==> src/rtl/junction_dose_pkg.sv <==
// Shared types and helpers for the two-inlet junction dose sequencer:
// state encoding, per-state valve pattern and skip-aware next-state selection.
package junction_dose_pkg;

  typedef enum logic [2:0] {
    ST_IDLE    = 3'd0,
    ST_LEAD    = 3'd1,
    ST_DOSE    = 3'd2,
    ST_TAIL    = 3'd3,
    ST_SETTLE  = 3'd4,
    ST_COLLECT = 3'd5,
    ST_DONE    = 3'd6
  } state_e;

  // Valve pattern is {soln1, soln2, out}
  localparam logic [2:0] VP_CLOSED  = 3'b000;
  localparam logic [2:0] VP_LEAD    = 3'b010;
  localparam logic [2:0] VP_DOSE    = 3'b110;
  localparam logic [2:0] VP_TAIL    = 3'b100;
  localparam logic [2:0] VP_COLLECT = 3'b001;

  function automatic logic [2:0] valve_pattern(input state_e s);
    logic [2:0] vp;
    case (s)
      ST_LEAD:    vp = VP_LEAD;
      ST_DOSE:    vp = VP_DOSE;
      ST_TAIL:    vp = VP_TAIL;
      ST_COLLECT: vp = VP_COLLECT;
      default:    vp = VP_CLOSED;
    endcase
    return vp;
  endfunction

  // nz = {lag!=0, dose!=0, settle!=0, collect!=0}; DONE always has length 1
  function automatic logic state_nonzero(input state_e s, input logic [3:0] nz);
    logic r;
    case (s)
      ST_LEAD, ST_TAIL: r = nz[3];
      ST_DOSE:          r = nz[2];
      ST_SETTLE:        r = nz[1];
      ST_COLLECT:       r = nz[0];
      ST_DONE:          r = 1'b1;
      default:          r = 1'b0;
    endcase
    return r;
  endfunction

  function automatic state_e next_state(input state_e cur, input logic [3:0] nz);
    state_e nxt;
    logic   found;
    nxt   = ST_DONE;
    found = 1'b0;
    for (int i = 1; i <= 6; i++) begin
      if (!found && (3'(i) > 3'(cur)) && state_nonzero(state_e'(3'(i)), nz)) begin
        nxt   = state_e'(3'(i));
        found = 1'b1;
      end else begin
        found = found;
      end
    end
    return nxt;
  endfunction

endpackage

==> src/rtl/junction_dose_sequencer_dwell_timer.sv <==
// Down-counting dwell timer: loads N-1 on state entry, saturates at zero.
module dwell_timer #(
  parameter int CNT_W = 16
) (
  input  logic             clk,
  input  logic             rst,
  input  logic             load,
  input  logic [CNT_W-1:0] load_val,
  input  logic             enable,
  output logic             expired
);

  logic [CNT_W-1:0] cnt_q;

  // Dwell counter; holds at zero so it can never wrap
  always_ff @(posedge clk or posedge rst) begin
    if (rst) begin
      cnt_q <= '0;
    end else if (load) begin
      cnt_q <= load_val;
    end else if (enable && (cnt_q != '0)) begin
      cnt_q <= cnt_q - CNT_W'(1);
    end else begin
      cnt_q <= cnt_q;
    end
  end

  assign expired = (cnt_q == '0);

endmodule

==> src/rtl/junction_dose_sequencer.sv <==
// Junction dose sequencer: soln2 leads and trails soln1 by a lag so both
// fronts meet at the mixer, then settle, collect through the outlet, done.
module junction_dose_sequencer
  import junction_dose_pkg::*;
#(
  parameter int CNT_W = 16
) (
  input  logic             clk,
  input  logic             rst,
  input  logic             start,
  input  logic             abort,
  input  logic [CNT_W-1:0] cfg_lag,
  input  logic [CNT_W-1:0] cfg_dose,
  input  logic [CNT_W-1:0] cfg_settle,
  input  logic [CNT_W-1:0] cfg_collect,
  output logic             valve_soln1,
  output logic             valve_soln2,
  output logic             valve_out,
  output logic             busy,
  output logic             done,
  output logic             err
);

  state_e           state_q, state_d, tgt_s;
  logic [CNT_W-1:0] lag_q, dose_q, settle_q, collect_q;
  logic [CNT_W-1:0] lag_d, dose_d, settle_d, collect_d;
  logic             err_d;
  logic             timer_load;
  logic [CNT_W-1:0] timer_val;
  logic             timer_expired;
  logic [3:0]       nz_q, nz_in;

  assign nz_q  = {(lag_q != '0), (dose_q != '0), (settle_q != '0), (collect_q != '0)};
  assign nz_in = {(cfg_lag != '0), (cfg_dose != '0), (cfg_settle != '0), (cfg_collect != '0)};

  function automatic logic [CNT_W-1:0] state_len(
    input state_e s, input logic [CNT_W-1:0] lag, input logic [CNT_W-1:0] dose,
    input logic [CNT_W-1:0] settle, input logic [CNT_W-1:0] collect);
    logic [CNT_W-1:0] n;
    case (s)
      ST_LEAD, ST_TAIL: n = lag;
      ST_DOSE:          n = dose;
      ST_SETTLE:        n = settle;
      ST_COLLECT:       n = collect;
      ST_DONE:          n = CNT_W'(1);
      default:          n = '0;
    endcase
    return n;
  endfunction

  // Next-state, config latch and timer reload decision
  always_comb begin
    state_d    = state_q;
    tgt_s      = ST_IDLE;
    lag_d      = lag_q;
    dose_d     = dose_q;
    settle_d   = settle_q;
    collect_d  = collect_q;
    err_d      = 1'b0;
    timer_load = 1'b0;
    timer_val  = '0;
    case (state_q)
      ST_IDLE: begin
        if (start && !abort) begin
          if (cfg_dose != '0) begin
            lag_d      = cfg_lag;
            dose_d     = cfg_dose;
            settle_d   = cfg_settle;
            collect_d  = cfg_collect;
            tgt_s      = next_state(ST_IDLE, nz_in);
            state_d    = tgt_s;
            timer_load = 1'b1;
            timer_val  = state_len(tgt_s, cfg_lag, cfg_dose, cfg_settle, cfg_collect) - CNT_W'(1);
          end else begin
            err_d = 1'b1;
          end
        end else begin
          state_d = ST_IDLE;
        end
      end
      ST_LEAD, ST_DOSE, ST_TAIL, ST_SETTLE, ST_COLLECT: begin
        if (abort) begin
          state_d = ST_IDLE;
          err_d   = 1'b1;
        end else if (timer_expired) begin
          tgt_s      = next_state(state_q, nz_q);
          state_d    = tgt_s;
          timer_load = 1'b1;
          timer_val  = state_len(tgt_s, lag_q, dose_q, settle_q, collect_q) - CNT_W'(1);
        end else begin
          state_d = state_q;
        end
      end
      ST_DONE: begin
        state_d = ST_IDLE;
      end
      default: begin
        state_d = ST_IDLE;
      end
    endcase
  end

  // State, latched config and outputs decoded from the upcoming state
  always_ff @(posedge clk or posedge rst) begin
    if (rst) begin
      state_q     <= ST_IDLE;
      lag_q       <= '0;
      dose_q      <= '0;
      settle_q    <= '0;
      collect_q   <= '0;
      valve_soln1 <= 1'b0;
      valve_soln2 <= 1'b0;
      valve_out   <= 1'b0;
      busy        <= 1'b0;
      done        <= 1'b0;
      err         <= 1'b0;
    end else begin
      state_q     <= state_d;
      lag_q       <= lag_d;
      dose_q      <= dose_d;
      settle_q    <= settle_d;
      collect_q   <= collect_d;
      {valve_soln1, valve_soln2, valve_out} <= valve_pattern(state_d);
      busy        <= (state_d != ST_IDLE);
      done        <= (state_d == ST_DONE);
      err         <= err_d;
    end
  end

  dwell_timer #(.CNT_W(CNT_W)) u_dwell_timer (
    .clk      (clk),
    .rst      (rst),
    .load     (timer_load),
    .load_val (timer_val),
    .enable   (state_q != ST_IDLE),
    .expired  (timer_expired)
  );

endmodule

==> config.mk <==
export PLATFORM = asap7
export DESIGN_NAME = junction_dose_sequencer
export DESIGN_NICKNAME = d
export VERILOG_FILES = /design/src/rtl/junction_dose_pkg.sv /design/src/rtl/junction_dose_sequencer_dwell_timer.sv /design/src/rtl/junction_dose_sequencer.sv
export SDC_FILE = /design/constraint.sdc
export NUM_CORES = 1
export LEC_CHECK = 0
export BUFFER_PORTS_ARGS = -buffer_cell BUFx4_ASAP7_75t_R
export CAP_MARGIN = 20
export CORE_MARGIN = 3
export CORE_UTILIZATION = 50
export CORNER = BC
export CTS_CLUSTER_DIAMETER = 50
export DETAILED_ROUTE_END_ITERATION = 10
export GPL_ROUTABILITY_DRIVEN = 0
export HOLD_SLACK_MARGIN = 8.0
export PLACE_DENSITY = 0.74
export SLEW_MARGIN = 20
export SYNTH_ARGS = -nofsm -noshare
export SYNTH_HDL_FRONTEND = slang
export SYNTH_HIERARCHICAL = 1
export SYNTH_MINIMUM_KEEP_SIZE = 0
export SYNTH_SLANG_ARGS = --single-unit
==> constraint.sdc <==
# times in ps, capacitances in fF
create_clock -name clk -period 330 [get_ports clk]
set_input_delay 49.5 -clock clk [delete_from_list [all_inputs] [get_ports clk]]
set_output_delay 49.5 -clock clk [all_outputs]
set_load 10 [all_outputs]
Word level (Yosys, flattened, before mapping)

Cells that the tools add are included.

Equality and inequality tests: 22
Muxes and demuxes: 88
Reduce and logical (&&, ||, !) cells: 44
Magnitude comparators: 6
Add/sub/neg operators: 3

Operators by type and width:

| kind                                                | number |
|---|---|
| 2-to-1 mux 16 bit                                   | 12 |
| case mux 16 bit (5 select lines)                    | 2 |
| nonzero test 16 bit                                 | 9 |
| 2-to-1 mux 3 bit                                    | 22 |
| subtractor 16 x 1 -> 16 bit (second input constant) | 3 |
| 2-to-1 mux 1 bit                                    | 47 |
| case mux 16 bit (2 select lines)                    | 1 |
| == test 3 bit (second input constant)               | 10 |
| == test 3 x 2 -> 1 bit (second input constant)      | 8 |
| logical AND 1 bit                                   | 16 |
| logical NOT 16 bit                                  | 1 |
| == test 3 x 1 -> 1 bit (second input constant)      | 4 |
| case mux 3 bit (4 select lines)                     | 1 |
| logical NOT 1 bit                                   | 10 |
| > comparator 3 bit (first input constant)           | 3 |
| > comparator 2 x 3 -> 1 bit (first input constant)  | 2 |
| case mux 3 bit (2 select lines)                     | 1 |
| nonzero test 3 bit                                  | 2 |
| OR reduction 5 bit                                  | 1 |
| case mux 1 bit (2 select lines)                     | 2 |
| OR reduction 2 bit                                  | 2 |
| > comparator 1 x 3 -> 1 bit (first input constant)  | 1 |
| logical NOT 3 bit                                   | 1 |
| AND reduction 3 bit                                 | 1 |
| nonzero test 2 bit                                  | 1 |

Flip-flop bits (word level): 89
Input bits: 68
Word-level logic and storage cells: 175
Output and inout bits: 6

Logic depth before layout (Yosys ltp)

Gate-level depths: netlist (run 1).

Word-level depth: 51
Mapped depth: 16
Depth with buffers taken out: 13

Cells and area by module

Netlist (run 1), hierarchy kept.

Modules (own cells, without submodules):

| module                  | cells each | area an instance (um^2) | times used | seq. area each (um^2) |
|---|---|---|---|---|
| junction_dose_sequencer | 526        | 74.387                  | 1          | 27.673 |
| dwell_timer             | 142        | 19.056                  | 1          | 6.065 |

Worst setup path before layout (run 1)

No wires, ideal clock.

Path type: input -> register
Start: in cfg_collect[10]
End: reg u_dwell_timer.cnt_q[10]
Setup time: 5.7 ps
Path slack: -31.0 ps
Cell stages on the path: 13
Arrival: 355.3 ps
Path buffers: 1
Required time: 324.3 ps
Cell sequence: OR4x1 > OR5x1 > OR2x2 > AND5x1 > OR4x1 > OR4x1 > BUFx6f > OR3x1 > OR3x2 > XNOR2x1 > AO32x1 > AO32x1 > AO32x1

Longest elaborated chain between the ends: 21

RTL lines:

| item                                 | RTL line                                  | text |
|---|---|---|
| start, declared                      | junction_dose_sequencer.sv:15             | `input logic [CNT_W-1:0] cfg_collect,` |
| nonzero test 16 bit                  | junction_dose_sequencer.sv:34             | `assign nz_in = {(cfg_lag != '0), (cfg_dose != '0), (cfg_settle != '0), (cfg_collect != '0)};` |
| logical AND 1 bit                    | junction_dose_pkg.sv:54                   | `if (!found && (3'(i) > 3'(cur)) && state_nonzero(state_e'(3'(i)), nz)) begin` |
| 2-to-1 mux 1 bit                     | junction_dose_pkg.sv:54                   |  |
| 2-to-1 mux 1 bit                     | junction_dose_sequencer.sv:65             | `if (cfg_dose != '0) begin` |
| 2-to-1 mux 1 bit                     | junction_dose_sequencer.sv:64             | `if (start && !abort) begin` |
| 2-to-1 mux 1 bit                     | junction_dose_sequencer.sv:62             | `case (state_q)` |
| 2-to-1 mux 3 bit                     | junction_dose_pkg.sv:54                   |  |
| 2-to-1 mux 3 bit                     | junction_dose_sequencer.sv:65             |  |
| [6 not listed]                       | --                                        |  |
| 2-to-1 mux 16 bit (*)                | junction_dose_sequencer.sv:64             |  |
| 2-to-1 mux 16 bit (*)                | junction_dose_sequencer.sv:62             |  |
| subtractor 16 x 1 -> 16 bit (*)      | junction_dose_sequencer.sv:73             | `timer_val = state_len(tgt_s, cfg_lag, cfg_dose, cfg_settle, cfg_collect) - CNT_W'(1);` |
| 2-to-1 mux 16 bit (*)                | junction_dose_sequencer.sv:65             |  |
| 2-to-1 mux 16 bit (*)                | junction_dose_sequencer.sv:64             |  |
| case mux 16 bit (2 select lines) (*) | junction_dose_sequencer.sv:62             |  |
| named net timer_val[10]              | junction_dose_sequencer.sv:29             | `logic [CNT_W-1:0] timer_val;` |
| 2-to-1 mux 16 bit (*)                | junction_dose_sequencer_dwell_timer.sv:19 | `end else if (load) begin` |
| end signal, assigned                 | junction_dose_sequencer_dwell_timer.sv:20 | `cnt_q <= load_val;` |
| end signal, assigned                 | junction_dose_sequencer_dwell_timer.sv:22 | `cnt_q <= cnt_q - CNT_W'(1);` |
| end signal, assigned                 | junction_dose_sequencer_dwell_timer.sv:24 | `cnt_q <= cnt_q;` |
| end, declared                        | junction_dose_sequencer_dwell_timer.sv:13 | `logic [CNT_W-1:0] cnt_q;` |

Mark *: on every way through the listed nets, which the timed path passes. The rest lies on a longest branch. The select of a mux whose other input is x is not followed.
A chain may end at the register's enable or synchronous reset.

Worst setup path after layout (run 1)

Start: reg lag_q[10]
End: reg u_dwell_timer.cnt_q[10]

Longest elaborated chain between the ends: 51

RTL lines:

| item                                 | RTL line                                  | text |
|---|---|---|
| start, declared                      | junction_dose_sequencer.sv:25             | `logic [CNT_W-1:0] lag_q, dose_q, settle_q, collect_q;` |
| start signal, assigned               | junction_dose_sequencer.sv:119            | `lag_q <= lag_d;` |
| nonzero test 16 bit                  | junction_dose_sequencer.sv:33             | `assign nz_q = {(lag_q != '0), (dose_q != '0), (settle_q != '0), (collect_q != '0)};` |
| logical AND 1 bit                    | junction_dose_pkg.sv:54                   |  |
| 2-to-1 mux 1 bit                     | junction_dose_pkg.sv:54                   |  |
| 2-to-1 mux 1 bit                     | junction_dose_sequencer.sv:85             | `end else if (timer_expired) begin` |
| 2-to-1 mux 1 bit                     | junction_dose_sequencer.sv:82             | `if (abort) begin` |
| 2-to-1 mux 1 bit                     | junction_dose_sequencer.sv:62             |  |
| logical NOT 1 bit                    | junction_dose_pkg.sv:54                   |  |
| logical AND 1 bit (2 in a row)       | junction_dose_pkg.sv:54                   |  |
| [35 not listed]                      | --                                        |  |
| 2-to-1 mux 16 bit (*)                | junction_dose_sequencer.sv:82             |  |
| 2-to-1 mux 16 bit (*)                | junction_dose_sequencer.sv:62             |  |
| subtractor 16 x 1 -> 16 bit (*)      | junction_dose_sequencer.sv:89             | `timer_val = state_len(tgt_s, lag_q, dose_q, settle_q, collect_q) - CNT_W'(1);` |
| 2-to-1 mux 16 bit (*)                | junction_dose_sequencer.sv:85             |  |
| 2-to-1 mux 16 bit (*)                | junction_dose_sequencer.sv:82             |  |
| case mux 16 bit (2 select lines) (*) | junction_dose_sequencer.sv:62             |  |
| named net timer_val[10]              | junction_dose_sequencer.sv:29             |  |
| 2-to-1 mux 16 bit (*)                | junction_dose_sequencer_dwell_timer.sv:19 |  |

Marked as above.

==> run_results.csv, run 1 <==
group,metric,value,unit
sta,finalCriticalPeriod,352,ps
cells_and_area,instances_no_fill,1118,
route,routedWlPerCell,2.39,um
global_routing,grt_start_max_net_pins,67,
clocking,clock_path_buffers,2,
clocking,htree_num_levels,3,
min_path,hold_class,"input port to register",
cells_and_area,utilization,70.5,%
place,dp_hpwl,2190,um
route,dr.pass1.iters,4,
sta,fin_crit_sh,107,%
power_and_ir_drop,leakagePower,76.7,nW
floorplan,coreArea,180,um2
global_routing,grt-ovfl-total,0,
power_and_ir_drop,ir_worst_vdd,4160,uV
sta,slew_headroom,52.3,%
floorplan,rows,49,
logic_synthesis,ys_seq_area_share,36.1,%
worst_setup_path,crit_path_end_kind,"register",
sta,worstMarginPinSlew,153,ps
sta,hold_viol_final,0,
floorplan,io_pins,74,
sta,fmax,2840,MHz
worst_setup_path,slowest_stage,"OR5x2",
route,drt_iter0_markers,220,
logic_synthesis,syn_inst,668,
floorplan,dieArea,387,um2
clocking,cts_root_buffer,"BUFx4",
cells_and_area,nets,1083,
worst_setup_path,worst_setup_path_start_kind,"register",
sta,setup_ws,-22.4,ps
worst_setup_path,critPathTopFamily,"simple AND/OR/NAND/NOR gates",
logic_synthesis,synth_cell_type_count,42,
worst_setup_path,cpMostUsedCell,"AO32x1",
worst_setup_path,worstSetupPathType,"register to register",
worst_setup_path,critPathBufInv,1,
floorplan,die_y,19.7,um
logic_synthesis,ys.warnings.count,33,
logic_synthesis,async_flop_share,100,%
clocking,cts_tree,"done",
route,ant_nets,0,
clocking,clk_latency,50,ps
run,max_cap_viol_count,0,
sta,drv_slew,0,
logic_synthesis,syn_area_per_cell,0.140,um2
route,wirelength,2670,um
run_status,violations,"negative setup slack",
run_status,status,"finished with violations",
route,vias_per_cell,7.51,
global_routing,grt_pass1_vias,7610,
clocking,postCtsHoldBufs,0,
global_routing,grt_usage,8.21,%
sta,fin_worst_skew,3.76,ps
clocking,clkSinkCount,89,
worst_setup_path,worstPathMaxFanout,8,
worst_setup_path,cp_cell_sequence,"AND4x1 > AND4x2 > NOR2x2 > OR5x2 > BUFx6f > OA22x2 > OA211x2 > AND2x4 > AND3x1 > XNOR2x1 > AO32x1 > AO32x1 > AO32x1",
power_and_ir_drop,p_per_area,13400,nW/um2
clocking,cts_buffers,9,
cells_and_area,areaGrowthSynthToFinish,35.8,%
cells_and_area,n_antenna_cell,0,
sta,grt_setup_unrepaired,"yes",
logic_synthesis,ys_ff_latch,89,
route,vias,8397,
floorplan,fp.dieW,19.7,um
sta,hold_ws,18.3,ps
global_routing,grt_util_m3,17.0,%
global_routing,grt_use_m4,3.72,%
sta,setup_viol,12,
worst_setup_path,cp.arrival,399,ps
global_routing,m2_usage,16.9,%
place,port_buffers,73,
clocking,clkTransAtPathRegs,22,ps
route,drc_errors,0,
worst_setup_path,cpPeakStageDelay,46,ps
place,dp_cells,1093,
global_routing,grt_pass1_wl,4120,um
global_routing,grt-busiest-layer,"M3",
cells_and_area,num-fill-cells,919,
logic_synthesis,synth_ff_type,"DFFASRHQNx1",
power_and_ir_drop,power,1.70,mW
worst_setup_path,required,377,ps
cells_and_area,drive_gt1_share,49.4,%
floorplan,initial_core_util,51.9,%
logic_synthesis,syn_area,93.4,um2
## flip-flops by register name, indices dropped and copies added (netlist names)
register	cells
valve_out	1
valve_soln1	1
dose_q	16
lag_q	16
u_dwell_timer/cnt_q	16
state_q	3
busy	1
done	1
valve_soln2	1
settle_q	16
err	1
collect_q	16
## cells by family after synthesis
logic type / Yosys count / synth area share, %
DFF: 89 / 36.1
xor gates and xnor gates: 21 / 3.71
AOI/OAI and AO/OA: 207 / 26.3
other: 2 / 0.0936
and+or+nand+nor: 270 / 28.0
buffers and inverters: 79 / 5.79
## per-layer routing
layer | wire length [um] | part of all wire (%) | up-vias
M1 | - | - | 3083
M6 | 0 | 0 | 2
M4 | 409 | 15 | 75
M3 | 1340 | 50 | 639
M2 | 819 | 31 | 4596
M7 | 1 | 0.037 | -
M5 | 103 | 3.9 | 2
## layout by cell type, fill, tap and decap left out, types with 14 or more instances in the layout
| cell type | netlist | layout |
|---|---|---|
| AND2x2 | 20 | 19 |
| AND3x1 | 20 | 18 |
| AND4x1 | 31 | 29 |
| AO21x1 | 22 | 22 |
| AO32x1 | 17 | 17 |
| BUFx3 | 7 | 208 |
| BUFx4 | 0 | 82 |
| DFFASRHQNx1 | 89 | 89 |
| INVx1 | 33 | 32 |
| NAND2x1 | 87 | 86 |
| OA211x2 | 22 | 22 |
| OA21x2 | 79 | 79 |
| OA22x2 | 14 | 14 |
| OR3x1 | 28 | 27 |
| OR4x1 | 27 | 27 |
| TIEHIx1 | 2 | 89 |
## power by group
group          switching (mW)  total [mW]  internal (mW)
combinational           0.379       0.844          0.465
sequential             0.0924       0.570          0.477
clock                   0.154       0.289          0.135
total                   0.626        1.70           1.08
## through the flow
step / setup slack [ps] / TNS [ps] / instance area (um2)
2_1_floorplan: -21.1 / -162 / 97.5
3_3_place_gp: -38.6 / -315 / 123
3_5_place_dp: -46.0 / -370 / 123
4_1_cts: -19.7 / -153 / 127
5_1_grt: -27.3 / -238 / 127
6_report: -22.4 / -176 / 127
## cell usage after synthesis, drive strengths merged, types with 20 or more instances
library cell  count  area, um2
OR4              27       2.76
OA21             79       8.06
AND4             32       3.28
OA211            22       2.57
DFFASRHQN        89       33.7
AO21             22       1.92
NAND2            87       7.61
AND3             20       1.75
INV              33       1.44
BUF              46       3.97
OR3              29       2.55
AND2             22       2.04
## final cells by class
| class | instances | area [um2] | share of cell area, % |
|---|---|---|---|
| multi-input combinational | 499 | 55.2 | 43.5 |
| sequential | 89 | 33.7 | 26.6 |
| timing repair buffer | 294 | 27.8 | 21.9 |
| tie | 89 | 3.89 | 3.07 |
| tap | 98 | 2.86 | 2.25 |
| clock buffer | 12 | 1.62 | 1.28 |
| inverter | 33 | 1.46 | 1.15 |
| clock inverter | 4 | 0.379 | 0.299 |
## final timing paths
kind | slack, ps | start | end | cells after the start
setup reg to reg | -22 | lag_q[10] | u_dwell_timer/cnt_q[10] | 13
min in group asynchronous | 27 | rst | u_dwell_timer/cnt_q[2] | 2
setup / recovery | -22 | lag_q[10] | u_dwell_timer/cnt_q[10] | 13
hold reg to reg | 52 | settle_q[11] | settle_q[11] | 2
max in group asynchronous | 220 | rst | dose_q[9] | 3
hold / removal | 18 | cfg_settle[15] | settle_q[15] | 2
## timing repair
action / in CTS / in global routing
pin swaps: 12 / 10
cloned: 1 / 0
setup buffers: 8 / 0
setup endpoints to repair: 14 / 12
gates resized for setup: 11 / 7
No activity file was read; power rests on OpenSTA's default activity.
==> run 2: changes to the inputs <==
--- a/config.mk
+++ b/config.mk
@@ -7,6 +7,7 @@
 export LEC_CHECK = 0
 export BUFFER_PORTS_ARGS = -buffer_cell BUFx4_ASAP7_75t_R
 export CAP_MARGIN = 20
+export CORE_ASPECT_RATIO = 1.4
 export CORE_MARGIN = 3
 export CORE_UTILIZATION = 50
 export CORNER = BC
==> run_results.csv, run 2 (synthesis results as in run 1) <==
group,metric,value,unit
sta,fmax,2830,MHz
global_routing,grt_pass1_wl,4090,um
route,drc_errors,0,
power_and_ir_drop,p_per_area,13300,nW/um2
cells_and_area,n_antenna_cell,0,
worst_setup_path,worst_setup_path_start_kind,"register",
cells_and_area,utilization,69.5,%
route,dr.pass1.iters,4,
sta,hold_viol_final,0,
sta,worstMarginPinSlew,136,ps
floorplan,coreArea,183,um2
sta,grt_setup_unrepaired,"yes",
worst_setup_path,r2r_slack,-24,ps
floorplan,io_pins,74,
sta,drv_slew,0,
route,vias_per_cell,7.20,
worst_setup_path,cp.arrival,400,ps
sta,fin_crit_sh,107,%
sta,slew_headroom,57.4,%
cells_and_area,nets,1085,
route,wirelength,2700,um
cells_and_area,mostFrequentLayoutCell,"BUFx3",
clocking,clock_path_buffers,2,
worst_setup_path,crit_path_end_kind,"register",
worst_setup_path,reg2regPathDepth,13,
sta,finalCriticalPeriod,354,ps
cells_and_area,design_area,127,um2
route,vias,8212,
clocking,cts_tree,"done",
clocking,clkTransAtPathRegs,22,ps
worst_setup_path,rr_startpoint,"lag_q[11]",
sta,setup_viol,12,
global_routing,grt_start_max_net_pins,67,
cells_and_area,layout_common_cells,"BUFx3, DFFASRHQNx1, TIEHIx1, NAND2x1, BUFx4",
clocking,clk_latency,50,ps
run_status,status,"finished with violations",
worst_setup_path,required,376,ps
run,max_cap_viol_count,0,
sta,setup_ws,-23.8,ps
sta,fin_worst_skew,3.57,ps
place,port_buffers,73,
route,ant_nets,0,
power_and_ir_drop,leakagePower,76.6,nW
floorplan,initial_core_util,51.0,%
global_routing,grt_pass1_vias,7718,
route,drt_iter0_markers,212,
route,routedWlPerCell,2.37,um
clocking,htree_num_levels,3,
worst_setup_path,worstPathMaxFanout,6,
floorplan,fp.dieW,17.6,um
clocking,cts_root_buffer,"BUFx4",
power_and_ir_drop,ir_worst_vdd,3400,uV
place,place_area,125,um2
worst_setup_path,reg2reg_to,"u_dwell_timer/cnt_q[10]",
global_routing,grt_usage,8.32,%
floorplan,dieArea,389,um2
cells_and_area,areaGrowthSynthToFinish,36.3,%
min_path,hold_class,"input port to asynchronous set/reset pin",
floorplan,rows,59,
cells_and_area,drive_gt1_share,49.3,%
clocking,clkSinkCount,89,
worst_setup_path,worstSetupPathType,"register to register",
clocking,cts_buffers,9,
floorplan,die_y,22.2,um
run_status,violations,"negative setup slack",
global_routing,grt-ovfl-total,0,
place,dp_hpwl,2250,um
run 2: worst max-delay path: stages (launching register included):
cell and delay, ps:
DFFASRHQNx1 46, AND4x1 26, AND4x2 32, NOR2x2 11, OR5x1 34, BUFx3 19, OA21x2 18, OA211x2 30
AND5x2 28, AND3x1 19, XNOR2x1 15, AO32x1 24, AO32x1 22, AO32x1 22
run 2: power breakdown:
| part | leakage, nW | internal, mW | total (mW) | switching, mW |
|---|---|---|---|---|
| combinational | 64.5 | 0.468 | 0.855 | 0.386 |
| sequential | 10.5 | 0.477 | 0.563 | 0.0859 |
| clock | 1.57 | 0.128 | 0.280 | 0.152 |
| total | 76.6 | 1.07 | 1.70 | 0.624 |
run 2: worst max path at each step:
stage                     slack (ps)                       to       startpoint
after floorplan                  -21  u_dwell_timer/cnt_q[10]  cfg_collect[10]
after global placement           -42  u_dwell_timer/cnt_q[14]  cfg_collect[10]
after detailed placement         -47  u_dwell_timer/cnt_q[14]  cfg_collect[10]
after CTS                        -22  u_dwell_timer/cnt_q[10]        lag_q[13]
after global routing             -29  u_dwell_timer/cnt_q[10]        dose_q[7]
final                            -24  u_dwell_timer/cnt_q[10]        lag_q[11]
run 2: per-stage QoR:
stage | power (mW) | setup slack (ps) | hold slack (ps) | std cells | setup TNS [ps]
global route | 1.74 | -28.6 | 15.8 | 1140 | -256
global placement | 1.39 | -42.2 | 49.8 | 1118 | -312
floorplan | 1.16 | -21.1 | 48.2 | 755 | -162
finish | 1.70 | -23.8 | 17.4 | 1140 | -186
CTS | 1.69 | -21.7 | 17.1 | 1139 | -167
detailed placement | 1.41 | -47.1 | 51.3 | 1118 | -350
run 2: final cells by class:
cell class	count	area [um2]
Tie cell	89	3.89
Clock inverter	4	0.365
Tap cell	118	3.44
Fill cell	950	55.8
Clock buffer	12	1.56
Multi-Input combinational cell	499	54.9
Sequential cell	89	33.7
Inverter	33	1.46
Timing Repair Buffer	296	28.0
run 2: per-layer routing:
layer | vias to the layer above | track usage (%) | routed length, um
M1 | 3088 | - | -
M2 | 4453 | 14.8 | 755
M3 | 585 | 19.9 | 1520
M4 | 82 | 2.82 | 326
M5 | 4 | 2.40 | 106
M6 | 0 | 0 | 0
M7 | - | 0 | 0
run 2: timing repair:
item                                   in CTS  in global routing
pin swaps                                   7                  6
endpoints found under the hold margin       0                  0
gates cloned                                2                  0
hold buffers                                0                  0
setup endpoints to repair                  12                 12
resized for setup                           8                  2
setup buffers                               3                  1
==> run 3: changes to the inputs <==
--- a/config.mk
+++ b/config.mk
@@ -16,6 +16,7 @@
 export GPL_ROUTABILITY_DRIVEN = 0
 export HOLD_SLACK_MARGIN = 8.0
 export PLACE_DENSITY = 0.74
+export RECOVER_POWER = 50
 export SLEW_MARGIN = 20
 export SYNTH_ARGS = -nofsm -noshare
 export SYNTH_HDL_FRONTEND = slang
==> run_results.csv, run 3 (synthesis results as in run 1) <==
group,metric,value,unit
worst_setup_path,slowest_stage,"DFFASRHQNx1",
worst_setup_path,worstPathMaxFanout,6,
worst_setup_path,worstSetupPathType,"register to register",
sta,drv_slew,0,
worst_setup_path,critPathBufInv,2,
route,m2Wirelength,755,um
cells_and_area,regArea,33.7,um2
floorplan,fp.dieW,17.6,um
floorplan,coreArea,183,um2
global_routing,grt_usage,8.32,%
global_routing,grt_util_m3,19.9,%
cells_and_area,num-fill-cells,953,
global_routing,grt_pass1_vias,7718,
run,max_cap_viol_count,0,
power_and_ir_drop,p_per_area,13300,nW/um2
clocking,clkSinkCount,89,
floorplan,rows,59,
sta,setup_tns,-181,ps
sta,grt_setup_unrepaired,"yes",
sta,hold_viol_final,0,
cells_and_area,design_area,127,um2
clocking,htree_num_levels,3,
cells_and_area,n_antenna_cell,0,
cells_and_area,drive_gt1_share,49.2,%
clocking,cts_tree,"done",
run_status,violations,"negative setup slack",
sta,fin_worst_skew,3.60,ps
clocking,clk_latency,50,ps
route,routedWlPerCell,2.37,um
global_routing,grt_start_max_net_pins,67,
floorplan,die_y,22.2,um
cells_and_area,multi_input_area,54.9,um2
worst_setup_path,critPathTopFamily,"simple AND/OR/NAND/NOR gates",
floorplan,dieArea,389,um2
cells_and_area,instances_no_fill,1140,
worst_setup_path,required,376,ps
route,dr_wl_m3,1520,um
place,dp_cells,1118,
route,wl_m4,320,um
route,vias_per_cell,7.16,
global_routing,grt-busiest-layer,"M3",
place,pre_cts_ws,-47.1,ps
clocking,clock_path_buffers,2,
cells_and_area,nets,1085,
worst_setup_path,cp.arrival,399,ps
sta,setup_viol,12,
global_routing,grt-ovfl-total,0,
route,dr.pass1.iters,5,
cells_and_area,areaGrowthSynthToFinish,36.2,%
sta,finalCriticalPeriod,353,ps
sta,fin_crit_sh,107,%
route,vias,8159,
place,port_buffers,73,
worst_setup_path,cp_cell_sequence,"AND4x1 > AND4x2 > NOR2x2 > BUFx6f > BUFx6f > OR4x1 > OA21x2 > OA211x2 > AND5x2 > AND3x1 > XNOR2x1 > AO32x1 > AO32x1 > AO32x1",
sta,setup_ws,-23.2,ps
route,ant_nets,0,
worst_setup_path,worst_setup_path_start_kind,"register",
worst_setup_path,cpPeakStageDelay,46,ps
floorplan,initial_core_util,51.0,%
global_routing,grt_use_m4,2.82,%
cells_and_area,mostFrequentLayoutCell,"BUFx3",
sta,fmax,2830,MHz
sta,slew_headroom,33.7,%
clocking,postCtsHoldBufs,0,
global_routing,grt_pass1_wl,4090,um
clocking,cts_buffers,9,
power_and_ir_drop,power,1.70,mW
route,drc_errors,0,
min_path,hold_class,"input port to register",
global_routing,m2_usage,14.8,%
cells_and_area,layout_common_cells,"BUFx3, DFFASRHQNx1, TIEHIx1, NAND2x1, BUFx4",
run_status,status,"finished with violations",
worst_setup_path,crit_path_end_kind,"register",
sta,worstMarginPinSlew,212,ps
clocking,cts_root_buffer,"BUFx4",
clocking,clkTransAtPathRegs,22,ps
place,place_area,125,um2
floorplan,io_pins,74,
route,drt_iter0_markers,231,
power_and_ir_drop,ir_worst_vdd,3400,uV
place,dp_hpwl,2250,um
power_and_ir_drop,leakagePower,76.5,nW
worst_setup_path,cpMostUsedCell,"AO32x1",
route,wirelength,2710,um
==> run 3: metrics by stage <==
step                utilization, %  hold slack (ps)
finish                        69.5             18.1
global route                  69.5             15.8
CTS                           69.5             17.1
detailed placement            68.0             51.3
global placement              68.0             49.8
floorplan                        -             48.2
==> run 3: worst register-to-register path: cells and delay by family (launching register included) <==
kind	cells	stage delay, ps
and+or+nand+nor	6	146
DFF	1	46
buffers and inverters	2	29
AOI/OAI and AO/OA	5	113
xor gates and xnor gates	1	16
==> run 3: cell type report <==
| class | instances | share of cell area (%) |
|---|---|---|
| Tap cell | 118 | 2.70 |
| Timing Repair Buffer | 296 | 22.0 |
| Clock inverter | 4 | 0.286 |
| Sequential cell | 89 | 26.5 |
| Tie cell | 89 | 3.06 |
| Clock buffer | 12 | 1.23 |
| Multi-Input combinational cell | 499 | 43.1 |
| Inverter | 33 | 1.13 |
==> run 3: worst paths after layout <==
kind | cells after the start | from | endpoint | slack (ps)
worst max-delay path | 14 | lag_q[13] | u_dwell_timer/cnt_q[10] | -23
worst max register to register | 14 | lag_q[13] | u_dwell_timer/cnt_q[10] | -23
worst min-delay path | 2 | cfg_settle[15] | settle_q[15] | 18
min in group asynchronous | 2 | rst | u_dwell_timer/cnt_q[8] | 26
max in group asynchronous | 3 | rst | state_q[1] | 149
worst min register to register | 2 | settle_q[11] | settle_q[11] | 53
==> run 3: per-layer routing <==
metal,vias up,part of all wire (%)
M4,83,12
M2,4421,28
M5,2,4.0
M6,0,0
M7,-,0
M1,3088,-
M3,565,56
==> run 3: repair_timing <==
item | 4_1_cts | 5_1_grt
pin swaps | 7 | 6
endpoints found under the setup margin | 12 | 12
gates cloned | 2 | 0
setup buffers | 3 | 1
resized for setup | 8 | 2
==> run 3: power by group <==
| part | switching (mW) | total [mW] | internal (mW) | leakage [nW] |
|---|---|---|---|---|
| logic | 0.386 | 0.854 | 0.468 | 64.4 |
| clock network | 0.151 | 0.279 | 0.128 | 1.57 |
| registers | 0.0856 | 0.563 | 0.478 | 10.5 |
| total | 0.623 | 1.70 | 1.07 | 76.5 |
